[config.mk]
export PLATFORM = asap7
export DESIGN_NAME = regfile_scoreboard
export DESIGN_NICKNAME = d
export VERILOG_FILES = /design/src/rtl/regfile_scoreboard.sv
export SDC_FILE = /design/constraint.sdc
export NUM_CORES = 2
export LEC_CHECK = 0
export BUFFER_PORTS_ARGS = -buffer_cell BUFx2_ASAP7_75t_R
export CORE_MARGIN = 0.75
export CORE_UTILIZATION = 49
export CORNER = BC
export CTS_CLUSTER_SIZE = 28
export DETAILED_ROUTE_END_ITERATION = 8
export PLACE_DENSITY_LB_ADDON = 0.15
export REMOVE_ABC_BUFFERS = 1
export SYNTH_ARGS = -nofsm -noshare
export SYNTH_HDL_FRONTEND = slang
export SYNTH_SLANG_ARGS = --single-unit
[constraint.sdc]
# times in ps, capacitances in fF
create_clock -name clk -period 210 [get_ports clk]
set_clock_uncertainty 10 [all_clocks]
set_input_delay 10.5 -clock clk [delete_from_list [all_inputs] [get_ports clk]]
set_output_delay 10.5 -clock clk [all_outputs]
set_load 2 [all_outputs]
[src/rtl/regfile_scoreboard.sv]
// Register file with hardwired zero, optional write-to-read bypass and
// per-register busy scoreboard for in-flight results.
//
// Ports:
//   clk, rst          clock, synchronous active-low reset
//   WR, WReg, WDATA   synchronous write port (also clears busy[WReg])
//   RReg1/2, RD1/2    combinational read ports
//   MARK, MReg        set busy[MReg] at the edge (wins over a clear)
//   BUSY1/2           busy bit of RReg1/2, ANY_BUSY is OR of all busy bits
module regfile_scoreboard #(
   parameter int N        = 32,
   parameter int AW       = 5,
   parameter int BYPASS   = 1,
   parameter int ZERO_REG = 1
) (
   input  logic          clk,
   input  logic          rst,
   input  logic          WR,
   input  logic [AW-1:0] WReg,
   input  logic [N-1:0]  WDATA,
   input  logic [AW-1:0] RReg1,
   input  logic [AW-1:0] RReg2,
   output logic [N-1:0]  RD1,
   output logic [N-1:0]  RD2,
   input  logic          MARK,
   input  logic [AW-1:0] MReg,
   output logic          BUSY1,
   output logic          BUSY2,
   output logic          ANY_BUSY
);

   localparam int DEPTH = 1 << AW;
   localparam bit ZR    = (ZERO_REG != 0);
   localparam bit BP    = (BYPASS != 0);

   logic [N-1:0]     regs [DEPTH];
   logic [DEPTH-1:0] busy;
   logic [DEPTH-1:0] busy_nxt;
   logic             we;
   logic             mk;

   // Effective write/mark: register 0 is immune when hardwired to zero.
   assign we = rst && WR && !(ZR && (WReg == '0));
   assign mk = MARK && !(ZR && (MReg == '0));

   // The mark belongs to a newer producer, so it is applied after the clear.
   always_comb begin
      busy_nxt = busy;
      if (we) busy_nxt[WReg] = 1'b0;
      if (mk) busy_nxt[MReg] = 1'b1;
   end

   always_ff @(posedge clk) begin
      if (!rst) begin
         for (int i = 0; i < DEPTH; i++) regs[i] <= '0;
         busy <= '0;
      end else begin
         if (we) regs[WReg] <= WDATA;
         busy <= busy_nxt;
      end
   end

   always_comb begin
      RD1 = regs[RReg1];
      if (BP && we && (WReg == RReg1)) RD1 = WDATA;
      if (ZR && (RReg1 == '0)) RD1 = '0;
   end

   always_comb begin
      RD2 = regs[RReg2];
      if (BP && we && (WReg == RReg2)) RD2 = WDATA;
      if (ZR && (RReg2 == '0)) RD2 = '0;
   end

   // No bypass on busy: a clearing write shows only after the edge.
   assign BUSY1    = busy[RReg1] && !(ZR && (RReg1 == '0));
   assign BUSY2    = busy[RReg2] && !(ZR && (RReg2 == '0));
   assign ANY_BUSY = |busy;

endmodule

==> run metrics <==
status=complete, but fails checks; failing checks=setup timing; Slew @ Worst Pin=157 ps; Pleak=between 700 and 800 nW; Routed WL=between 30 and 40 mm; share of layout cells above drive strength 1=between 30% and 40%; full die area=1940 µm²; f_max=around 3300 MHz; CP Cell Sequence=BUFx3 -> NAND2x1 -> OA211x2 -> OA21x2 -> OR4x1 -> AND3x1 -> OA21x2 -> BUFx3; Num Clock Sinks=1023; r2r worst-path depth=5; H-tree depth=2; DR vias=between 80000 and 90000; Rel. slew slack=51.0%; R2R Path End=regs[15][16]; fin cells=8797; distinct cell type count after synthesis=41; Final HPWL DP=23.5 mm; Synth area leaders=DFFHQNx1 (34%), AO21x1 (13%), AND3x1 (11%); final net count=between 8000 and 9000; most frequent cells in the layout=AO21x1 (1355), AND3x1 (1083), INVx1 (1036), DFFHQNx1 (1022), NAND2x1 (758); CP startpoint kind=flip-flop; Post-Syn Instances=between 7000 and 8000; YS warnings=1; Crit. Startpoint=regs[15][4]; gpl congestion=between 0.6 and 0.7; Period Utilization, post-route=144%; number of diodes=0; MaxCap Viol Count=0; clk slew on worst S/H paths=roughly 16 ps; grt ovf=0; port bufs=about 120; Initial Util=about half; Slowest cell on crit path=DFFHQNx1; Die H=44.0 µm; CP Capture Type=output port; Comb power frac=17.5%; largest stage delay on the critical path=roughly 43 ps; sw frac=roughly 27%; first-pass GRT wire length=46.3 mm; worst path bufs/invs=2; final hold vios=0; maximum clock insertion buffer count=3; CP Depth=8; Residual DRC=0; Rows=between 150 and 200; kind of critical path=flip-flop to output port; most common cell after layout, fill and taps aside=AO21x1; Pre-Repair DR Iteration Count=5; pins over their slew limit=0; Cell Area, Synth=between 800 and 900 µm²; CTS Buf Count=56; power density cells=between 15000 and 20000 nW/µm²; Max VDD drop=approximately 0.009 V; CP top delay family=compound AO/OA/AOI/OAI gates; sequential share of the synthesized area=between 30% and 40%; Final Worst Setup Slack=-93.4 ps; fin area=approximately 990 µm²; Clock Power Share=~37%; synthesis-to-finish area growth=11.5%; vias in the first global route=roughly 67000; insertion delay to the later sink of the worst-skew pair=between 90 and 100 ps; Pint=0.0119 W; largest net degree at the start of global routing=between 80 and 90; DRT iter0 DRCs=2647; top-area cell type share of the netlist area=~34%; Placed Area=around 940 µm²; Worst R2R Start=regs[15][16]; CP Max Fanout=2; # setup viols final=67; RSZ-0062 raised after global routing=yes; M3 WL=15.9 mm; Die X=44.0 µm; CP arrival=~280 ps; Period minus WS final=slightly above 300 ps; Yosys reg bits=just over 1000; M4 wire len=6.52 mm; TritonCTS clock tree=built; r2r setup slk=just over 80 ps; min-delay worst type=input pin to flip-flop; post-synthesis average cell area=between 0.1 and 0.15 µm²; remaining antenna violation count=0; WL per Instance=3.91 µm; Root Driver=BUFx8; CP required=~190 ps; vias per cell=~9.4; Critical Path End=RD1[4]; worst hold margin=roughly 7.5 ps; core box area=roughly 1800 µm²; Flop pwr share=between 40% and 50%; dpl cells=8383; Psw=between 0.004 and 0.005 W; routed length on M2=10.6 mm; IO Count=~120; GRT Resource Usage Total=20.2%; largest area contributor in the netlist=DFFHQNx1
area by class of cell:
| cell class | instances | area (µm²) |
|---|---|---|
| clock buffers | 85 | 23.3 |
| clock inverters | 18 | 1.71 |
| fillers | 9687 | 813 |
| inverters | 1046 | 45.9 |
| multi-input cells | 4965 | 478 |
| flip-flops and latches | 1023 | 298 |
| well taps | 393 | 11.5 |
| repair buffers | 1267 | 128 |
worst min path at each step:
stage	endpoint	slack [ps]	start	cells past startpoint
2_1_floorplan	regs[5][3]	4	WDATA[3]	1
3_3_place_gp	regs[23][25]	20	WDATA[25]	2
3_5_place_dp	regs[23][25]	21	WDATA[25]	2
4_1_cts	regs[3][8]	0.2	WDATA[8]	6
5_1_grt	regs[5][8]	3	WDATA[8]	6
6_report	regs[14][10]	8	WDATA[10]	7
metal layers:
layer	global-route usage [%]	part of all wire, %	up-vias
M7	0	0.0029	-
M4	9.59	19	1075
M5	4.59	3.9	58
M2	44.5	31	44360
M3	40.2	46	8942
M1	-	-	28009
M6	0.0413	0.19	2
synth_stat cells:
cell type	count
OA221x2	2
OR3x2	1
AOI221x1	4
XNOR2x2	8
BUFx12f	7
BUFx6f	13
AOI21x1	1
AO22x1	14
OR4x1	66
XOR2x2	2
AOI211x1	8
BUFx2	721
AO222x2	9
BUFx4f	9
AO221x1	108
NAND2x1	758
AND3x1	1083
NOR3x1	1
NAND3x1	1
OR3x1	115
INVx1	1044
BUFx3	71
AOI22x1	18
OR5x1	22
OA33x2	19
OAI22x1	3
AND2x2	184
AND5x1	4
OR2x2	9
OAI21x1	8
DFFHQNx1	1023
OA21x2	188
AO32x1	62
AO21x1	1360
AND4x1	18
INVx2	2
OA22x2	13
AO211x2	6
OA31x2	5
OA211x2	741
NOR2x1	124
registers in the layout, indices dropped and copies added (netlist names):
register / cells
busy: 31
regs: 992
power groups by stage:
stage	Clock (W)	Sequential [W]	Combinational [W]
after global placement	0	0.00771	0.00264
after CTS	0.00601	0.00747	0.00280
final	0.00606	0.00746	0.00286
after floorplan	0	0.00771	0.00126
after detailed placement	0	0.00771	0.00265
after global routing	0.00622	0.00745	0.00291
worst min-delay path, stage by stage:
cell and delay, ps:
BUFx2 10, BUFx2 12, BUFx2 12, BUFx2 16, BUFx2 15, BUFx2 19, AO21x1 18
stage by stage:
| stage | setup slack (ps) | total power (W) | utilization [%] | TNS (ps) |
|---|---|---|---|---|
| floorplan | -200 | 0.00897 | - | -10015 |
| global placement | -61.6 | 0.0104 | 52.1 | -5963 |
| detailed placement | -64.2 | 0.0104 | 52.1 | -5937 |
| CTS | -94.6 | 0.0163 | 54.8 | -5675 |
| global route | -99.1 | 0.0166 | 54.8 | -5845 |
| finish | -93.4 | 0.0164 | 54.8 | -5254 |
logic make-up (layout without fill, tap and decap cells):
logic type      after synthesis  in the layout  share of synthesized area (%)
compound gates             2569           2569                           29.9
buf+inv                    1867           2416                           12.4
xor+xnor                     10             10                          0.181
flops                      1023           1023                           33.7
simple gates               2386           2386                           23.8
repair_timing:
action	in CTS	in global routing
setup buffers	36	12
endpoints found under the hold margin	1023	0
endpoints found under the setup margin	67	67
hold buffers	263	0
gates cloned	0	0
gates resized for setup	86	2
pin swaps	331	121
Power figures use the tool's default switching activity.
